This design was run with modified .lib files in place of the original ASAP7 PDK's. Gate delays, capacitances and power were changed (see the excerpt below), so these are not the results of the original ASAP7. The PDK's .lef, .gds and wire RC files are unchanged.

<file path="src/rtl/down_cnt_timer.sv">
// Loadable down-counter/timer with terminal-count pulse and optional auto-reload.
// Optional prescaler on the enable path is built when DOWN_CNT_PRESCALE_EN is defined.
module down_cnt_timer #(
  parameter int M    = 8,
  parameter int PS_W = 4
) (
  input  logic         clk,
  input  logic         rst_n,
  input  logic         ce,
  input  logic         load,
  input  logic [M-1:0] load_val,
  input  logic         start,
  input  logic         stop,
  input  logic         auto_reload,
`ifdef DOWN_CNT_PRESCALE_EN
  input  logic [PS_W-1:0] ps_div,
`endif
  output logic [M-1:0] q,
  output logic         tc,
  output logic         busy
);

  typedef enum logic [1:0] {
    IDLE  = 2'd0,
    RUN   = 2'd1,
    PAUSE = 2'd2,
    DONE  = 2'd3
  } state_t;

  localparam logic [M-1:0] CNT_ZERO = '0;
  localparam logic [M-1:0] CNT_ONE  = M'(1);

  state_t       state, state_nxt;
  logic [M-1:0] reload, reload_nxt;
  logic [M-1:0] q_nxt;
  logic         tc_nxt;
  logic         busy_nxt;
  logic         dec;

`ifdef DOWN_CNT_PRESCALE_EN
  localparam logic [PS_W-1:0] PS_ZERO = '0;
  localparam logic [PS_W-1:0] PS_ONE  = PS_W'(1);

  logic [PS_W-1:0] ps, ps_nxt;
`endif

  always_ff @(posedge clk or negedge rst_n) begin
    if (!rst_n) begin
      state  <= IDLE;
      reload <= '0;
      q      <= '0;
      tc     <= 1'b0;
      busy   <= 1'b0;
`ifdef DOWN_CNT_PRESCALE_EN
      ps     <= '0;
`endif
    end else begin
      state  <= state_nxt;
      reload <= reload_nxt;
      q      <= q_nxt;
      tc     <= tc_nxt;
      busy   <= busy_nxt;
`ifdef DOWN_CNT_PRESCALE_EN
      ps     <= ps_nxt;
`endif
    end
  end

  // Priority: load, then stop (which also masks start), then start, then count.
  always_comb begin
    state_nxt  = state;
    reload_nxt = reload;
    q_nxt      = q;
    tc_nxt     = 1'b0;
    busy_nxt   = busy;
    dec        = 1'b0;
`ifdef DOWN_CNT_PRESCALE_EN
    ps_nxt     = ps;
`endif

    if (load) begin
      q_nxt      = load_val;
      reload_nxt = load_val;
      state_nxt  = IDLE;
      busy_nxt   = 1'b0;
`ifdef DOWN_CNT_PRESCALE_EN
      ps_nxt     = PS_ZERO;
`endif
    end else if (stop) begin
      if (state == RUN) begin
        state_nxt = PAUSE;
        busy_nxt  = 1'b0;
      end
    end else if (start && (state == IDLE || state == PAUSE)) begin
      if (q != CNT_ZERO) begin
        state_nxt = RUN;
        busy_nxt  = 1'b1;
      end
    end else if (state == RUN && ce) begin
`ifdef DOWN_CNT_PRESCALE_EN
      if (ps == ps_div) begin
        ps_nxt = PS_ZERO;
        dec    = 1'b1;
      end else begin
        ps_nxt = ps + PS_ONE;
      end
`else
      dec = 1'b1;
`endif
    end

    if (dec) begin
      if (q == CNT_ONE) begin
        tc_nxt = 1'b1;
        if (auto_reload && reload != CNT_ZERO) begin
          q_nxt = reload;
        end else begin
          q_nxt     = CNT_ZERO;
          state_nxt = DONE;
          busy_nxt  = 1'b0;
`ifdef DOWN_CNT_PRESCALE_EN
          ps_nxt    = PS_ZERO;
`endif
        end
      end else if (q != CNT_ZERO) begin
        q_nxt = q - CNT_ONE;
      end
    end
  end

endmodule

</file>
<file path="config.mk">
export PLATFORM = asap7
export DESIGN_NAME = down_cnt_timer
export DESIGN_NICKNAME = d
export VERILOG_FILES = /design/src/rtl/down_cnt_timer.sv
export SDC_FILE = /design/constraint.sdc
export NUM_CORES = 1
export LEC_CHECK = 0
export ABC_AREA = 1
export ABC_CLOCK_PERIOD_IN_PS = 430
export BUFFER_PORTS_ARGS = -buffer_cell BUFx2_ASAP7_75t_R
export CORE_MARGIN = 1
export CORE_UTILIZATION = 25
export CORNER = TC
export CTS_CLUSTER_DIAMETER = 8
export CTS_CLUSTER_SIZE = 30
export DETAILED_ROUTE_END_ITERATION = 8
export PLACE_DENSITY = 0.54
export SLEW_MARGIN = 20
export SYNTH_ARGS = -nofsm -noshare
export SYNTH_HDL_FRONTEND = slang
export SYNTH_SLANG_ARGS = --single-unit
export TC_NLDM_LIB_FILES = /design/modified/asap7sc7p5t_AO_RVT_TT_nldm_211120.lib /design/modified/asap7sc7p5t_INVBUF_RVT_TT_nldm_220122.lib /design/modified/asap7sc7p5t_OA_RVT_TT_nldm_211120.lib /design/modified/asap7sc7p5t_SIMPLE_RVT_TT_nldm_211120.lib /design/modified/asap7sc7p5t_SEQ_RVT_TT_nldm_220123.lib
export TNS_END_PERCENT = 20
</file>
<file path="constraint.sdc">
# times in ps, capacitances in fF
create_clock -name clk -period 430 [get_ports clk]
set_input_delay 86 -clock clk [delete_from_list [all_inputs] [get_ports clk]]
set_output_delay 86 -clock clk [all_outputs]
set_load 1 [all_outputs]
</file>
<file path="asap7_excerpts/config.mk">
# Excerpt of asap7/config.mk
# The design's config.mk overrides what is set with ?=.
export DONT_USE_CELLS          = *x1p*_ASAP7* *xp*_ASAP7*
export DONT_USE_CELLS          += SDF* ICG*
export IO_PLACER_H             ?= M4
export IO_PLACER_V             ?= M5
export MIN_ROUTING_LAYER       ?= M2
export MIN_CLK_ROUTING_LAYER   ?= M4
export MAX_ROUTING_LAYER       ?= M7
</file>
<file path="asap7_excerpts/tech.lef">
# Excerpt of asap7/lef/asap7_tech_1x_201209.lef
LAYER M2
  TYPE ROUTING ;
  DIRECTION HORIZONTAL ;
  WIDTH 0.018 ;
  PITCH 0.045 0.036 ;
END M2
LAYER M3
  TYPE ROUTING ;
  DIRECTION VERTICAL ;
  PITCH 0.036 ;
  WIDTH 0.018 ;
END M3
LAYER M4
  TYPE ROUTING ;
  DIRECTION HORIZONTAL ;
  PITCH 0.048 ;
  WIDTH 0.024 ;
END M4
LAYER M5
  TYPE ROUTING ;
  DIRECTION VERTICAL ;
  PITCH 0.048 ;
  WIDTH 0.024 ;
END M5
LAYER M6
  TYPE ROUTING ;
  DIRECTION HORIZONTAL ;
  PITCH 0.064 ;
  WIDTH 0.032 ;
END M6
LAYER M7
  TYPE ROUTING ;
  DIRECTION VERTICAL ;
  PITCH 0.064 ;
  WIDTH 0.032 ;
  TYPE ROUTING ;
  DIRECTION VERTICAL ;
END M7
# Excerpt of asap7/lef/asap7sc7p5t_28_R_1x_220121a.lef
SITE asap7sc7p5t
  CLASS CORE ;
  SIZE 0.054 BY 0.270 ;
END asap7sc7p5t
</file>
<file path="asap7_excerpts/setRC.tcl">
# Excerpt of asap7/setRC.tcl
# Resistance in kohm and capacitance in fF, per um of wire. Final timing uses extracted values instead.
set_layer_rc -layer M2 -resistance 4.62311E-02 -capacitance 1.84542E-01
set_layer_rc -layer M3 -resistance 3.63251E-02 -capacitance 1.53955E-01
set_layer_rc -layer M4 -resistance 2.03083E-02 -capacitance 1.89434E-01
set_layer_rc -layer M5 -resistance 1.93005E-02 -capacitance 1.71593E-01
set_layer_rc -layer M6 -resistance 1.18619E-02 -capacitance 1.76146E-01
set_layer_rc -layer M7 -resistance 1.25311E-02 -capacitance 1.47030E-01
set_wire_rc -signal -resistance 3.23151E-02 -capacitance 1.73323E-01
set_wire_rc -clock -resistance 5.13971E-02 -capacitance 1.44549E-01
</file>
<file path="asap7_excerpts/modified/cells.lib">
/* modified .lib (not the original values) */
/* An excerpt, not the whole library; the values are the modified ones that the flow read. It holds,
   for a selection of cell families, the type with the most instances after synthesis of the first
   run. It also covers part of the worst setup path after synthesis of the first run. Some of that
   path's arcs have their delay table, with only the index points near the path's slews and loads.
   The other tables are samples, cut to their first index points. Units and nominal conditions, the
   same in each file, are given once. Everything else is left out. */
/* /design/modified/asap7sc7p5t_AO_RVT_TT_nldm_211120.lib (modified) */
library (asap7sc7p5t_AO_RVT_TT_nldm_211120) {
  delay_model : table_lookup;
  capacitive_load_unit (1,ff);
  leakage_power_unit : "1pW";
  time_unit : "1ps";
  voltage_unit : "1V";
  nom_voltage : 0.7;
  lu_table_template (delay_template_7x7_x1) {
    variable_1 : input_net_transition;
    variable_2 : total_output_net_capacitance;
  }
  power_lut_template (power_template_7x7_x1) {
    variable_1 : input_transition_time;
    variable_2 : total_output_net_capacitance;
  }
  cell (AO21x1_ASAP7_75t_R) {
    area : 0.08748;
    leakage_power () {
      value : 121.333;
    }
    pin (Y) {
      direction : output;
      function : "(A1 * A2) + (B)";
      timing () {
        related_pin : "A1";
        timing_sense : positive_unate;
        timing_type : combinational;
        cell_rise (delay_template_7x7_x1) {
          index_1 ("5, 10");
          index_2 ("0.72, 1.44");
          values ( \
            "16.9968, 20.3328", \
            "18.1262, 21.4606" \
          );
        }
      }
      internal_power () {
        related_pin : "B";
        when : "(!A1 * !A2)";
        rise_power (power_template_7x7_x1) {
          index_1 ("5, 10");
          index_2 ("0.72, 1.44, 2.88");
          values ( \
            "0.18193, 0.189227, 0.195201", \
            "0.174442, 0.181327, 0.18752" \
          );
        }
      }
    }
    pin (A1) {
      direction : input;
      capacitance : 0.43926;
    }
    pin (A2) {
      direction : input;
      capacitance : 0.450316;
    }
    pin (B) {
      direction : input;
      capacitance : 0.450882;
    }
  }
}
/* /design/modified/asap7sc7p5t_INVBUF_RVT_TT_nldm_220122.lib (modified) */
library (asap7sc7p5t_INVBUF_RVT_TT_nldm_211120) {
  lu_table_template (delay_template_7x7_x1) {
    variable_1 : input_net_transition;
    variable_2 : total_output_net_capacitance;
  }
  cell (BUFx2_ASAP7_75t_R) {
    area : 0.0729;
    leakage_power () {
      value : 130.969;
    }
    pin (Y) {
      direction : output;
      function : "A";
      timing () {
        related_pin : "A";
        timing_sense : positive_unate;
        timing_type : combinational;
        cell_rise (delay_template_7x7_x1) {
          index_1 ("5, 10, 20");
          index_2 ("1.44, 2.88");
          values ( \
            "12.6829, 15.1661", \
            "14.0143, 16.4452", \
            "16.4337, 18.8811" \
          );
        }
      }
    }
    pin (A) {
      direction : input;
      capacitance : 0.438109;
    }
  }
  cell (INVx1_ASAP7_75t_R) {
    area : 0.04374;
    leakage_power () {
      value : 29.6721;
    }
    pin (Y) {
      direction : output;
      function : "!A";
      timing () {
        related_pin : "A";
        timing_sense : negative_unate;
        timing_type : combinational;
        cell_rise (delay_template_7x7_x1) {
          index_1 ("5, 10");
          index_2 ("0.72, 1.44, 2.88");
          values ( \
            "7.59787, 10.8254, 17.1331", \
            "9.5693, 12.7775, 19.0442" \
          );
        }
      }
    }
    pin (A) {
      direction : input;
      capacitance : 0.60133;
    }
  }
}
/* /design/modified/asap7sc7p5t_OA_RVT_TT_nldm_211120.lib (modified) */
library (asap7sc7p5t_OA_RVT_TT_nldm_211120) {
  lu_table_template (delay_template_7x7_x1) {
    variable_1 : input_net_transition;
    variable_2 : total_output_net_capacitance;
  }
  cell (OAI21x1_ASAP7_75t_R) {
    area : 0.11664;
    leakage_power () {
      value : 123.275;
    }
    pin (Y) {
      direction : output;
      function : "(!A1 * !A2) + (!B)";
      timing () {
        related_pin : "A1";
        timing_sense : negative_unate;
        timing_type : combinational;
        cell_rise (delay_template_7x7_x1) {
          index_1 ("5, 10, 20");
          index_2 ("0.72, 1.44");
          values ( \
            "10.3316, 13.1814", \
            "11.8486, 14.727", \
            "14.9952, 18.023" \
          );
        }
      }
    }
    pin (A1) {
      direction : input;
      capacitance : 1.27926;
    }
    pin (A2) {
      direction : input;
      capacitance : 1.09537;
    }
    pin (B) {
      direction : input;
      capacitance : 1.43829;
    }
  }
}
/* /design/modified/asap7sc7p5t_SIMPLE_RVT_TT_nldm_211120.lib (modified) */
library (asap7sc7p5t_SIMPLE_RVT_TT_nldm_211120) {
  lu_table_template (delay_template_7x7_x1) {
    variable_1 : input_net_transition;
    variable_2 : total_output_net_capacitance;
  }
  power_lut_template (power_template_7x7_x1) {
    variable_1 : input_transition_time;
    variable_2 : total_output_net_capacitance;
  }
  cell (AND2x2_ASAP7_75t_R) {
    area : 0.08748;
    leakage_power () {
      value : 157.275;
    }
    pin (Y) {
      direction : output;
      function : "(A * B)";
    }
    pin (A) {
      direction : input;
      capacitance : 0.531659;
    }
    pin (B) {
      direction : input;
      capacitance : 0.578954;
    }
  }
  cell (AND3x2_ASAP7_75t_R) {
    area : 0.10206;
    pin (Y) {
      direction : output;
      function : "(A * B * C)";
      timing () {
        related_pin : "A";
        timing_sense : positive_unate;
        timing_type : combinational;
        cell_rise (delay_template_7x7_x1) {
          index_1 ("10, 20");
          index_2 ("1.44, 2.88");
          values ( \
            "21.1669, 24.422", \
            "23.3032, 26.4605" \
          );
        }
      }
    }
    pin (A) {
      direction : input;
      capacitance : 0.649504;
    }
    pin (B) {
      direction : input;
      capacitance : 0.605886;
    }
    pin (C) {
      direction : input;
      capacitance : 0.642525;
    }
  }
  cell (NAND2x1_ASAP7_75t_R) {
    area : 0.08748;
    leakage_power () {
      value : 68.4266;
    }
    pin (Y) {
      direction : output;
      function : "(!A) + (!B)";
      internal_power () {
        related_pin : "B";
        rise_power (power_template_7x7_x1) {
          index_1 ("5, 10");
          index_2 ("0.72, 1.44, 2.88");
          values ( \
            "0.224918, 0.233865, 0.241112", \
            "0.21607, 0.22308, 0.231188" \
          );
        }
      }
    }
    pin (A) {
      direction : input;
      capacitance : 0.980281;
    }
    pin (B) {
      direction : input;
      capacitance : 0.980428;
    }
  }
  cell (NAND2x2_ASAP7_75t_R) {
    area : 0.1458;
    pin (Y) {
      direction : output;
      function : "(!A) + (!B)";
      timing () {
        related_pin : "B";
        timing_sense : negative_unate;
        timing_type : combinational;
        cell_rise (delay_template_7x7_x1) {
          index_1 ("20, 40");
          index_2 ("1.44, 2.88");
          values ( \
            "9.55007, 12.0127", \
            "12.7696, 16.0789" \
          );
        }
      }
    }
    pin (A) {
      direction : input;
      capacitance : 1.90283;
    }
    pin (B) {
      direction : input;
      capacitance : 2.01912;
    }
  }
  cell (NOR2x1_ASAP7_75t_R) {
    area : 0.08748;
    pin (Y) {
      direction : output;
      function : "(!A * !B)";
      timing () {
        related_pin : "A";
        timing_sense : negative_unate;
        timing_type : combinational;
        cell_fall (delay_template_7x7_x1) {
          index_1 ("5, 10");
          index_2 ("2.88, 5.76, 11.52");
          values ( \
            "17.6609, 28.0608, 48.6488", \
            "19.4865, 29.9663, 50.5347" \
          );
        }
      }
    }
    pin (A) {
      direction : input;
      capacitance : 1.0314;
    }
    pin (B) {
      direction : input;
      capacitance : 1.0477;
    }
  }
  cell (NOR2x2_ASAP7_75t_R) {
    area : 0.1458;
    leakage_power () {
      value : 172.332;
    }
    pin (Y) {
      direction : output;
      function : "(!A * !B)";
      timing () {
        related_pin : "A";
        timing_sense : negative_unate;
        timing_type : combinational;
        cell_fall (delay_template_7x7_x1) {
          index_1 ("20, 40, 80");
          index_2 ("2.88, 5.76");
          values ( \
            "18.0686, 23.3919", \
            "24.1013, 30.7932", \
            "32.1894, 41.5094" \
          );
        }
      }
    }
    pin (A) {
      direction : input;
      capacitance : 1.98871;
    }
    pin (B) {
      direction : input;
      capacitance : 2.11235;
    }
  }
  cell (TIEHIx1_ASAP7_75t_R) {
    area : 0.04374;
    leakage_power () {
      value : 0.982053;
    }
    pin (H) {
      direction : output;
      function : "1";
    }
  }
  cell (XOR2x2_ASAP7_75t_R) {
    area : 0.16038;
    leakage_power () {
      value : 241.688;
    }
    pin (Y) {
      direction : output;
      function : "(A * !B) + (!A * B)";
      timing () {
        related_pin : "A";
        timing_sense : positive_unate;
        timing_type : combinational;
        when : "!B";
        cell_rise (delay_template_7x7_x1) {
          index_1 ("5, 10, 20");
          index_2 ("1.44, 2.88, 5.76");
          values ( \
            "17.47, 20.4328, 25.5106", \
            "18.3848, 21.3456, 26.4234", \
            "20.0812, 23.0282, 28.0882" \
          );
        }
      }
    }
    pin (A) {
      direction : input;
      capacitance : 0.985296;
    }
    pin (B) {
      direction : input;
      capacitance : 1.04007;
    }
  }
}
/* /design/modified/asap7sc7p5t_SEQ_RVT_TT_nldm_220123.lib (modified) */
library (asap7sc7p5t_SEQ_RVT_TT_nldm_220123) {
  lu_table_template (delay_template_7x7) {
    variable_1 : input_net_transition;
    variable_2 : total_output_net_capacitance;
  }
  power_lut_template (passive_power_template_7x1) {
    variable_1 : input_transition_time;
  }
  cell (DFFASRHQNx1_ASAP7_75t_R) {
    area : 0.37908;
    leakage_power () {
      value : 320.296;
    }
    pin (QN) {
      direction : output;
      function : "IQN";
      timing () {
        related_pin : "CLK";
        timing_sense : non_unate;
        timing_type : rising_edge;
        cell_rise (delay_template_7x7) {
          index_1 ("5, 10");
          index_2 ("0.72, 1.44");
          values ( \
            "48.2088, 53.0842", \
            "49.8301, 54.7039" \
          );
        }
      }
    }
    pin (CLK) {
      direction : input;
      capacitance : 0.499931;
      internal_power () {
        when : "(!D * !RESETN * !SETN * !QN)";
        rise_power (passive_power_template_7x1) {
          index_1 ("5, 10");
          values ( \
            "0.416542, 0.412008" \
          );
        }
      }
    }
    pin (D) {
      direction : input;
      capacitance : 0.606613;
    }
    pin (RESETN) {
      direction : input;
      capacitance : 0.798973;
    }
    pin (SETN) {
      direction : input;
      capacitance : 1.16581;
    }
    ff (IQN,IQNN) {
      clear : "!SETN";
      clocked_on : "CLK";
      next_state : "!D";
      preset : "!RESETN";
    }
  }
}
</file>
Results with the modified .lib:
* Cells and area after synthesis of the first run, for the excerpt's cell types *
instances and area
  library cell                  number  area (um^2)
  NAND2x1                       31      2.712
  INVx1                         27      1.181
  DFFASRHQNx1                   20      7.582
  AO21x1                        18      1.575
  AND2x2                        10      0.875
  NAND2x2                       7       1.021
  XOR2x2                        4       0.642
  NOR2x2                        4       0.583
  NOR2x1                        4       0.350
  OAI21x1                       3       0.350
  AND3x2                        2       0.204
  BUFx2                         2       0.146
  TIEHIx1                       1       0.044
  types not in the excerpt (9)  29      3.674
  all cells                     162     20.937

* Slew, load and delay along the worst setup path after synthesis of the first run *
No wires, ideal clock.

launch
  path kind = in2reg
  input arrival = 86.0 ps

arcs
  library cell  timing arc  edge in and out  input slew (ps)  load (fF)  cell delay (ps)  output arrival (ps)
  NOR2x1        A to Y      rise to fall     0.0              2.94       16.0             102.0
  NAND2x2       A to Y      fall to rise     27.4             8.78       23.7             125.7
  NOR2x2        A to Y      rise to fall     33.7             5.18       27.2             152.9
  NAND2x2       B to Y      fall to rise     30.3             1.63       11.6             164.5
  AND3x2        A to Y      rise to rise     12.1             0.61       19.7             184.3

at the end point
  arrival = 184.3 ps
  required time = 412.4 ps
  path slack = 228.1 ps

Results with the modified .lib:
==> results of run 1 <==
-- final cells by class --
| class | count | share of cell area |
|---|---|---|
| timing repair buffer | 24 | 0.0684 |
| multi-input combinational | 107 | 0.452 |
| tie | 20 | 0.0342 |
| inverter | 31 | 0.0570 |
| sequential | 20 | 0.296 |
| tap | 66 | 0.0753 |
| clock buffer | 4 | 0.0165 |
-- registers in the layout (all words and copies together) (netlist names) --
name,count
tc,1
busy,1
reload,8
state,2
q,8
-- power groups by stage --
| stage | sequential (mW) | combinational [mW] | clock [mW] |
|---|---|---|---|
| 2_1_floorplan | 0.0778 | 0.0391 | 0 |
| 3_3_place_gp | 0.0791 | 0.0492 | 0 |
| 3_5_place_dp | 0.0791 | 0.0493 | 0 |
| 4_1_cts | 0.0771 | 0.0494 | 0.0518 |
| 5_1_grt | 0.0774 | 0.0514 | 0.0532 |
| 6_report | 0.0771 | 0.0489 | 0.0504 |
-- cells in the final DEF (no fill, tap or decap), drive strengths merged --
cell	n
AOI21	5
DFFASRHQN	20
OAI21	3
XOR2	5
AND2	10
AND3	6
OA21	2
NAND2	38
INV	31
AO21	18
NAND3	11
NOR2	8
BUF	28
AOI211	1
TIEHI	20
-- metal layers --
metal / GRT usage / wire length, um / up-vias
M3: 0.0817 / 197 / 58
M2: 0.106 / 189 / 819
M6: 0 / 0 / 0
M5: 0.0115 / 12 / 0
M7: 0 / 0 / -
M4: 0.0137 / 24 / 16
M1: - / - / 564
-- kinds of logic (layout without fill, tap and decap cells) --
family,count (synthesis),count (layout),synth area share
buffers and inverters,34,59,0.0836
xor gates and xnor gates,5,5,0.0390
other,1,20,0.00209
and+or+nand+nor,73,73,0.375
AOI/OAI and AO/OA,29,29,0.138
DFF,20,20,0.362
-- final timing paths --
| path | from | to | depth (start not counted) |
|---|---|---|---|
| setup / recovery | q[0] | q[0] | 2 |
| hold / removal | rst_n | q[2] | 1 |
| setup reg to reg | q[0] | q[3] | 7 |
| hold reg to reg | busy | busy | 2 |
| max in group asynchronous | rst_n | state[0] | 1 |
| min in group clk | busy | busy | 2 |
-- worst max-delay path, cell delays in order (launching register included) --
cell	delay, ps
DFFASRHQNx1	88
INVx5	20
BUFx2	17
==> summary.md, run 1 <==
| Metric | Value |
|---|---|
| Outcome | `finished clean` |
| Total Power | `0.176 mW` |
| Share of layout cells above drive strength 1 | `0.296` |
| WHS | `50.9 ps` |
| Placed Instances | `268` |
| Clock power frac | `0.286` |
| CTS tree | `done` |
| Reg power frac | `0.437` |
| Detailed Route WL | `423 um` |
| Synth Register Bits | `20` |
| Worst Setup Slack, final | `183 ps` |
| Die W | `roughly 11 um` |
| Max Clock Freq | `slightly above 4000 MHz` |
| Avg WL per Cell | `1.56 um` |
| Fin nets | `222` |
| Final std cells w/o fill | `272` |
| Max-cap violations | `0` |
| Total setup buffers inserted after CTS | `0` |
| Clock Skews | `~3.8 ps` |
| HP Class | `input port to asynchronous set/reset pin` |
| Sequential fraction of the synthesis area | `0.362` |
| Syn Area/Cell | `0.129 sq um` |
| CTS H-Tree Depth | `1` |
| Power Density | `around 6900 nW/um^2` |
| Core Region | `80.8 sq um` |
| Placement Cell Area | `roughly 25 sq um` |
| GRT overflow | `0` |
| Worst reg2reg setup slack | `205 ps` |
| Core Util, Final | `0.316` |
| Lkg Pwr | `14.3 nW` |
| TritonCTS buffer count | `3` |
| Vias in the first global route | `~1,300` |
| Worst Setup End Kind | `output pin` |
| # IOs | `25` |
| Worst EP arrival | `161 ps` |
| Full die area | `124 sq um` |
| Worst-path clk slew | `between 20 and 30 ps` |
| HPWL after DPL | `334 um` |
| Initial core utilization | `0.259` |
| Setup CP Type | `flip-flop to output pin` |
| Area Growth Syn to Fin | `22.1%` |
| Rows | `33` |
| Final period demand of the worst path | `247 ps` |
| Ranking of synthesized cells by area | `DFFASRHQNx1, NAND2x1, NAND3x1, AO21x1, INVx1` |
| Startpoint types | `flip-flop` |
| Yosys warnings | `1` |
| CTS Hold Bufs | `0` |
| Slew Viols, Final | `0` |
| Max-Slew Margin vs Limit | `0.766` |
| Req. time, crit path | `344 ps` |
| Final Cycle Share | `0.574` |
| Combinational power share | `0.277` |
| Setup WS pre-CTS | `177 ps` |
| Vias | `1,457` |
| Worst slew pin tran | `74.9 ps` |
| Fin area | `25.6 sq um` |
| First-pass GRT wire length | `681 um` |
| Synth top area share | `0.362` |
| Antenna cells | `0` |
| Yosys top cell by area | `DFFASRHQNx1` |
| Psw | `around 0.047 mW` |
| Crit path max fanout | `4` |
| Worst skew pair latency | `35 ps` |
| GRT Overall Usage | `0.0437` |
| Worst VDD drop | `between 2 and 2.5 mV` |
| Drc violations | `0` |
| Cells after Synth | `162` |
| Post-synthesis async set-or-reset flop share | `1.00` |
| Net Sw Frac | `0.269` |
| Most common cell in the netlist | `NAND2x1` |
| Largest net degree at the start of global routing | `21` |
| Iter 0 DRT Violations | `28` |
| Global placer's final weighted congestion | `0.548` |
| Router iterations before antenna repair | `3` |
| RSZ-0062 raised after global routing | `no` |
| Fill count | `approximately 390` |
| Vias/cell | `5.36` |
| Die height | `approximately 11 um` |
| Synthesized cell area | `between 20 and 25 sq um` |
| Register area | `7.58 sq um` |
| Multi-input gate area in the final layout | `11.6 sq um` |
| Post-CTS sizing | `0` |
| CTS max path bufs | `2` |
| Fin. Hold Viols | `0` |
| ANT nets after route | `0` |
| P_int | `0.129 mW` |
| Setup_tns | `0 ps` |
| Synth cell count leaders | `NAND2x1, INVx1, DFFASRHQNx1` |
| Clock Root Buffer | `BUFx2` |
| Port buffer count | `24` |
| Synth Flop Type | `DFFASRHQNx1` |
| Distinct cells, synth | `22` |
| Clock Sinks | `20` |
| Setup Viol. Count Final | `0` |
(Power assumes the default switching activity.)
==> run 2: changes to the inputs <==
--- a/config.mk
+++ b/config.mk
@@ -5,8 +5,8 @@
 export SDC_FILE = /design/constraint.sdc
 export NUM_CORES = 1
 export LEC_CHECK = 0
-export ABC_AREA = 1
-export ABC_CLOCK_PERIOD_IN_PS = 430
+export ABC_AREA = 0
+export ABC_CLOCK_PERIOD_IN_PS = 220
 export BUFFER_PORTS_ARGS = -buffer_cell BUFx2_ASAP7_75t_R
 export CORE_MARGIN = 1
 export CORE_UTILIZATION = 25
@@ -14,7 +14,7 @@
 export CTS_CLUSTER_DIAMETER = 8
 export CTS_CLUSTER_SIZE = 30
 export DETAILED_ROUTE_END_ITERATION = 8
-export PLACE_DENSITY = 0.54
+export PLACE_DENSITY = 0.56
 export SLEW_MARGIN = 20
 export SYNTH_ARGS = -nofsm -noshare
 export SYNTH_HDL_FRONTEND = slang
==> constraint.sdc (replaced) <==
# times in ps, capacitances in fF
create_clock -name clk -period 220 [get_ports clk]
set_input_delay 44 -clock clk [delete_from_list [all_inputs] [get_ports clk]]
set_output_delay 44 -clock clk [all_outputs]
set_load 1 [all_outputs]
Results with the modified .lib:
==> run 2 against run 1 <==
Synthesized cell count is 15% lower. Largest power group unchanged. Combinational power increased by 100%. Die area is 9.6% lower. Design area decreased by 7.5%.
==> summary.md, run 2 <==
| Metric | Value |
|---|---|
| # IOs | `25 (unchanged)` |
| Registers with the most flip-flops | `q: 8 flops, reload: 8 flops, state: 2 flops` |
| Drc violations | `0 (unchanged)` |
| Die W | `10.6 um (-4.9%)` |
| Complex-gate fraction of the synthesized area | `0.256 (+0.118)` |
| Crit path max fanout | `5 (+1)` |
| Syn Area/Cell | `0.134 sq um (+3.7%)` |
| Max-cap violations | `0 (unchanged)` |
| DR top layer | `M5` |
| Largest net degree at the start of global routing | `21 (unchanged)` |
| Full die area | `112 sq um (-9.6%)` |
| Worst skew pair latency | `36 ps (about the same)` |
| Antenna cells | `0 (unchanged)` |
| CTS max path bufs | `2 (unchanged)` |
| Worst-path clk slew | `30 ps (about the same)` |
| Rows | `31 (-6.1%)` |
| Worst slew pin tran | `74.2 ps (-0.771 ps)` |
| Fin. Hold Viols | `0 (unchanged)` |
| Final period demand of the worst path | `210 ps` |
| Slew Viols, Final | `0 (unchanged)` |
| WL M2 | `172 um (-9.0%)` |
| Total setup buffers inserted after CTS | `0 (unchanged)` |
| Power Density | `17,100 nW/um^2 (+150%)` |
| First-pass GRT wire length | `616 um (-9.5%)` |
| CTS Hold Bufs | `0 (unchanged)` |
| Max Clock Freq | `4770 MHz` |
| Core Region | `71.4 sq um (-12%)` |
| Distinct cells, synth | `33 (+50%)` |
| Commonest non-fill, non-tap cells in the layout | `BUFx2, INVx1, DFFASRHQNx1, TIEHIx1, BUFx3` |
| Clock Sinks | `20 (unchanged)` |
| Initial core utilization | `0.259 (about the same)` |
| Outcome | `finished clean` |
| Clock Root Buffer | `BUFx2` |
| WHS | `9.99 ps (-40.9 ps)` |
| Worst VDD drop | `4.70 mV (+110%)` |
| Lkg Pwr | `15.0 nW (+5.0%)` |
| Die height | `10.6 um (-4.9%)` |
| GRT overflow | `0 (unchanged)` |
| Final Cycle Share | `0.953` |
| Post-CTS sizing | `0 (unchanged)` |
| GRT Overall Usage | `0.0441 (+0.000387)` |
| Detailed Route WL | `402 um (-5.0%)` |
| Ranking of synthesized cells by area | `DFFASRHQNx1, INVx1, AO221x1, BUFx2, OA21x2` |
| Synth top area share | `0.410 (+0.0477)` |
| Router iterations before antenna repair | `3 (unchanged)` |
| Total Power | `0.405 mW (+130%)` |
| Synth Register Bits | `20 (unchanged)` |
| Vias | `1,384 (-5.0%)` |
| Most common cell after layout, fill and taps aside | `BUFx2` |
| Xor/xnor share of the synthesized area | `0.0260 (-0.0130)` |
| M3 wire len | `186 um (-5.6%)` |
| Worst Setup End Kind | `flip-flop` |
| Avg WL per Cell | `1.63 um (+4.7%)` |
| M4 Routed Length | `31 um (+29%)` |
| Req. time, crit path | `251 ps (-93 ps)` |
| Sequential fraction of the synthesis area | `0.410 (+0.0477)` |
| Clock Skews | `4.09 ps (+0.283 ps)` |
| Yosys warnings | `1 (unchanged)` |
| Synth Flop Type | `DFFASRHQNx1` |
| Area Growth Syn to Fin | `27.9%` |
| Fin nets | `201 (-9.5%)` |
| Simple-gate share of the synthesized area | `0.177 (-0.199)` |
| Max-Slew Margin vs Limit | `0.768 (+0.00241)` |
| Yosys top cell by area | `DFFASRHQNx1` |
| Setup CP Type | `flip-flop to flip-flop` |
| RSZ-0062 raised after global routing | `no` |
| Largest family of logic cells by synthesized area | `compound AO/OA/AOI/OAI gates` |
| Post-synthesis adder-cell area fraction | `0 (unchanged)` |
| Post-synthesis async set-or-reset flop share | `1.00 (unchanged)` |
| Vias/cell | `5.60 (+4.6%)` |
| TritonCTS buffer count | `3 (unchanged)` |
| Global placer's final weighted congestion | `0.509 (-7.2%)` |
| Share of layout cells above drive strength 1 | `0.378 (+0.0823)` |
| HPWL after DPL | `312 um (-6.5%)` |
| CTS H-Tree Depth | `1 (unchanged)` |
| HP Class | `input port to asynchronous set/reset pin` |
| Iter 0 DRT Violations | `39 (+39%)` |
| Port buffer count | `24 (unchanged)` |
| Startpoint types | `flip-flop` |
| Setup Viol. Count Final | `0 (unchanged)` |
| ANT nets after route | `0 (unchanged)` |
| Vias in the first global route | `1,238 (-7.0%)` |
| Cells after Synth | `138 (-15%)` |
| Synthesized cell area | `18.5 sq um (-12%)` |
| Most common cell in the netlist | `INVx1` |
| CTS tree | `done` |
| Worst EP arrival | `241 ps (+80 ps)` |
| Synth cell count leaders | `INVx1, DFFASRHQNx1, BUFx2` |
==> run 2: cell types whose count changed after synthesis, sizes merged, moves of 5 or more <==
cell,change
AO21,-12
AND2,-5
OA21,+5
BUF,+11
XOR2,-5
NAND3,-11
AO221,+8
NOR2,-5
NAND2,-31
AO22,+5
==> run 2: power by group <==
part / total (mW) / leakage (nW) / switching, mW / internal, mW
clock network: 0.146 / 0.884 / 0.0367 / 0.110
registers: 0.159 / 3.89 / 0.00874 / 0.150
logic: 0.0998 / 10.2 / 0.0356 / 0.0642
total: 0.405 / 15.0 / 0.0810 / 0.324
==> run 2: per-stage QoR <==
step	TNS [ps]	utilization	setup WS, ps	area (sq um)	instances
2_1_floorplan	-12.9	-	-3.62	19.3	157
3_3_place_gp	0	0.322	16.4	23.0	243
3_5_place_dp	0	0.322	14.8	23.0	243
4_1_cts	0	0.331	12.1	23.7	247
5_1_grt	0	0.331	6.70	23.7	247
6_report	0	0.331	10.4	23.7	247
==> run 2: critical path, stage by stage, from the launching register on <==
cell and delay, ps:
DFFASRHQNx1 69, OR5x1 55, BUFx3 19, OA211x2 30
AO221x1 32
==> run 2: cell type report <==
cell class / count / area, sq um
Clock buffer: 4 / 0.656
Fill cell: 376 / 47.7
Inverter: 27 / 1.22
Multi-Input combinational cell: 76 / 8.49
Sequential cell: 20 / 7.58
Tap cell: 62 / 1.81
Tie cell: 20 / 0.875
Timing Repair Buffer: 38 / 3.03
==> run 2: final timing paths <==
path	slack [ps]	startpoint	endpoint	depth (start not counted)
worst max-delay path	10	state[0]	q[7]	4
worst min-delay path	10	rst_n	q[5]	1
worst max register to register	10	state[0]	q[7]	4
worst min register to register	57	reload[6]	reload[6]	1
max in group asynchronous	190	rst_n	state[0]	1
min in group clk	19	load	state[0]	2
==> run 2: cell families after synthesis <==
kind of cell,after synthesis
AO/OA/AOI/OAI,38
AND/OR/NAND/NOR,35
other,1
buffers and inverters,41
flip-flops,20
XOR/XNOR,3
==> run 2: metal layers <==
metal,vias to the layer above,GRT usage
M7,-,0
M6,0,0
M2,782,0.0999
M5,0,0.0102
M3,51,0.0854
M1,539,-
M4,12,0.0196
==> run 3: changes to the inputs <==
--- a/config.mk
+++ b/config.mk
@@ -7,7 +7,7 @@
 export LEC_CHECK = 0
 export ABC_AREA = 0
 export ABC_CLOCK_PERIOD_IN_PS = 220
-export BUFFER_PORTS_ARGS = -buffer_cell BUFx2_ASAP7_75t_R
+export BUFFER_PORTS_ARGS = -buffer_cell BUFx4_ASAP7_75t_R
 export CORE_MARGIN = 1
 export CORE_UTILIZATION = 25
 export CORNER = TC
Results with the modified .lib:
==> run 3 against run 2 <==
Combinational power increased by 15%. Clock skew increased by 0.097 ps. Global-route usage increased by 0.30 points. Sequential cell count unchanged. Clock-buffer cell count unchanged. Largest power group unchanged. Via count increased by 1.8%. Total power decreased by 8.5%. Design area increased by 3.0%. Die area unchanged. Non-clock buffer count increased by 2. Register-to-register slack got worse by 3 ps.
==> summary.md, run 3 (synthesis results as in run 2) <==
| Metric | Value |
|---|---|
| Outcome | `finished clean` |
| Fill count | `366 (-2.7%)` |
| Core Region | `71.4 sq um (unchanged)` |
| HP Class | `input port to asynchronous set/reset pin` |
| Fin. Hold Viols | `0 (unchanged)` |
| RR Endpoint | `q[7]` |
| GRT busiest layer | `M2` |
| Psw | `0.0810 mW (about the same)` |
| Clock power frac | `0.264 (-0.097)` |
| Die W | `10.6 um (unchanged)` |
| Clock Root Buffer | `BUFx2` |
| Setup Viol. Count Final | `0 (unchanged)` |
| Router iterations before antenna repair | `3 (unchanged)` |
| R2r worst-path depth | `4 (unchanged)` |
| Max-cap violations | `0 (unchanged)` |
| GRT overflow | `0 (unchanged)` |
| Final std cells w/o fill | `249 (+0.81%)` |
| Net Sw Frac | `0.219 (+0.0184)` |
| RSZ-0062 raised after global routing | `no` |
| Crit path max fanout | `4 (-1)` |
| Power Density | `15,200 nW/um^2 (-11%)` |
| Total setup buffers inserted after CTS | `0 (unchanged)` |
| Max Clock Freq | `4710 MHz (-1.3%)` |
| ANT nets after route | `0 (unchanged)` |
| Placed Instances | `245 (+0.82%)` |
| Global placer's final weighted congestion | `0.527 (+3.6%)` |
| Vias in the first global route | `1,300 (+5.0%)` |
| CTS max path bufs | `2 (unchanged)` |
| Worst path max stage delay | `70 ps (about the same)` |
| Share of layout cells above drive strength 1 | `0.385 (+0.00665)` |
| Initial core utilization | `0.259 (unchanged)` |
| M3 usage in global routing | `0.0871 (+0.00167)` |
| M4 usage | `0.0185 (-0.00109)` |
| Most common cell after layout, fill and taps aside | `INVx1` |
| TritonCTS buffer count | `3 (unchanged)` |
| Worst skew pair latency | `36 ps (about the same)` |
| Drc violations | `0 (unchanged)` |
| Registers with the most flip-flops | `q: 8 flops, reload: 8 flops, state: 2 flops` |
| Vias | `1,409 (+1.8%)` |
| Req. time, crit path | `254 ps (+3 ps)` |
| Worst reg2reg setup slack | `8 ps (-3 ps)` |
| Detailed Route WL | `411 um (+2.2%)` |
| Antenna cells | `0 (unchanged)` |
| Max-Slew Margin vs Limit | `0.862 (+0.0935)` |
| Worst Setup End Kind | `flip-flop` |
| P_int | `0.290 mW (-11%)` |
| Slew Viols, Final | `0 (unchanged)` |
| CTS H-Tree Depth | `1 (unchanged)` |
| CTS Hold Bufs | `0 (unchanged)` |
| Avg WL per Cell | `1.65 um (+1.4%)` |
| Fin area | `24.4 sq um (+3.0%)` |
| Area Growth Syn to Fin | `31.7%` |
| Clock Skews | `4.18 ps (+0.0965 ps)` |
| Combinational power share | `0.309 (+0.062)` |
| Iter 0 DRT Violations | `44 (+13%)` |
| GRT Overall Usage | `0.0471 (+0.00302)` |
| Fin nets | `203 (+1.0%)` |
| Worst r2r src | `state[0]` |
| Largest net degree at the start of global routing | `21 (unchanged)` |
| Rows | `31 (unchanged)` |
| Die height | `10.6 um (unchanged)` |
| Clock Sinks | `20 (unchanged)` |
| CTS tree | `done` |
| First-pass GRT wire length | `652 um (+5.8%)` |
| Vias/cell | `5.66 (+0.99%)` |
| Worst slew pin tran | `44.2 ps (-29.9 ps)` |
| Final period demand of the worst path | `212 ps (+2.72 ps)` |
| Reg power frac | `0.426 (+0.034)` |
| Port buffer count | `24 (unchanged)` |
| # IOs | `25 (unchanged)` |
| Crit-path slowest cell | `DFFASRHQNx1` |
| Setup CP Type | `flip-flop to flip-flop` |
| Startpoint types | `flip-flop` |
| Grt M2 use | `0.115 (+0.0147)` |
| Post-CTS sizing | `0 (unchanged)` |
| Worst-path clk slew | `30 ps (about the same)` |
| Final Cycle Share | `0.965 (+0.0124)` |
| Worst EP arrival | `246 ps (+6 ps)` |
| Lkg Pwr | `16.3 nW (+8.4%)` |
| Full die area | `112 sq um (unchanged)` |
| Total Power | `0.371 mW (-8.5%)` |
| HPWL after DPL | `315 um (+0.96%)` |
| Commonest non-fill, non-tap cells in the layout | `INVx1, BUFx4, DFFASRHQNx1, TIEHIx1, BUFx3` |
| CP Cell Sequence | `OR5x1 -> BUFx3 -> OA211x2 -> AO221x1` |
| Placement Cell Area | `23.9 sq um (+4.1%)` |
| Worst VDD drop | `4.68 mV (-0.36%)` |
==> run 3: cell count changes in the layout (fill, tap and decap cells not counted), sizes merged <==
cell,change
BUF,+2
==> run 3: stage by stage <==
step	hold WS [ps]	worst slack, ps	utilization	setup TNS (ps)
floorplan	24.1	-3.62	-	-12.9
global placement	48.8	11.2	0.335	0
detailed placement	48.9	10.3	0.335	0
CTS	3.73	7.72	0.341	0
global route	3.37	3.13	0.341	0
finish	3.62	7.70	0.341	0
==> run 3: final cells by class <==
| class | instances | area [sq um] | area share |
|---|---|---|---|
| repair buffers | 40 | 3.97 | 0.163 |
| tie cells | 20 | 0.875 | 0.0359 |
| well taps | 62 | 1.81 | 0.0742 |
| flip-flops and latches | 20 | 7.58 | 0.311 |
| multi-input cells | 76 | 8.49 | 0.348 |
| inverters | 27 | 1.22 | 0.0503 |
| clock buffers | 4 | 0.423 | 0.0174 |
==> run 3: worst max path at each step <==
stage                         from  endpoint  slack (ps)  cells after the start
after CTS                 state[0]      q[7]           8                      4
after global routing      state[0]      q[7]           3                      4
final                     state[0]      q[7]           8                      4
after detailed placement  state[0]      q[7]          10                      4
after global placement    state[0]      q[7]          11                      4
after floorplan               q[6]      q[0]          -4                      5
==> run 3: layer usage <==
layer | routed length [um] | vias up | part of all wire
M3 | 187 | 70 | 0.45
M7 | 0 | - | 0
M4 | 31 | 12 | 0.075
M1 | - | 543 | -
M5 | 7 | 0 | 0.017
M6 | 0 | 0 | 0
M2 | 184 | 784 | 0.45
==> run 3: power groups by stage <==
stage,clock [mW],sequential (mW),combinational (mW)
after global routing,0.102,0.159,0.119
after CTS,0.0998,0.158,0.115
final,0.0980,0.158,0.115
after global placement,0,0.162,0.115
after detailed placement,0,0.162,0.115
after floorplan,0,0.162,0.0718
==> run 3: critical path: cells and delay by family, from the launching register on <==
family	cells	cell delay (ps)
AND/OR/NAND/NOR	1	61
flip-flops	1	70
AO/OA/AOI/OAI	2	61
buffers and inverters	1	19
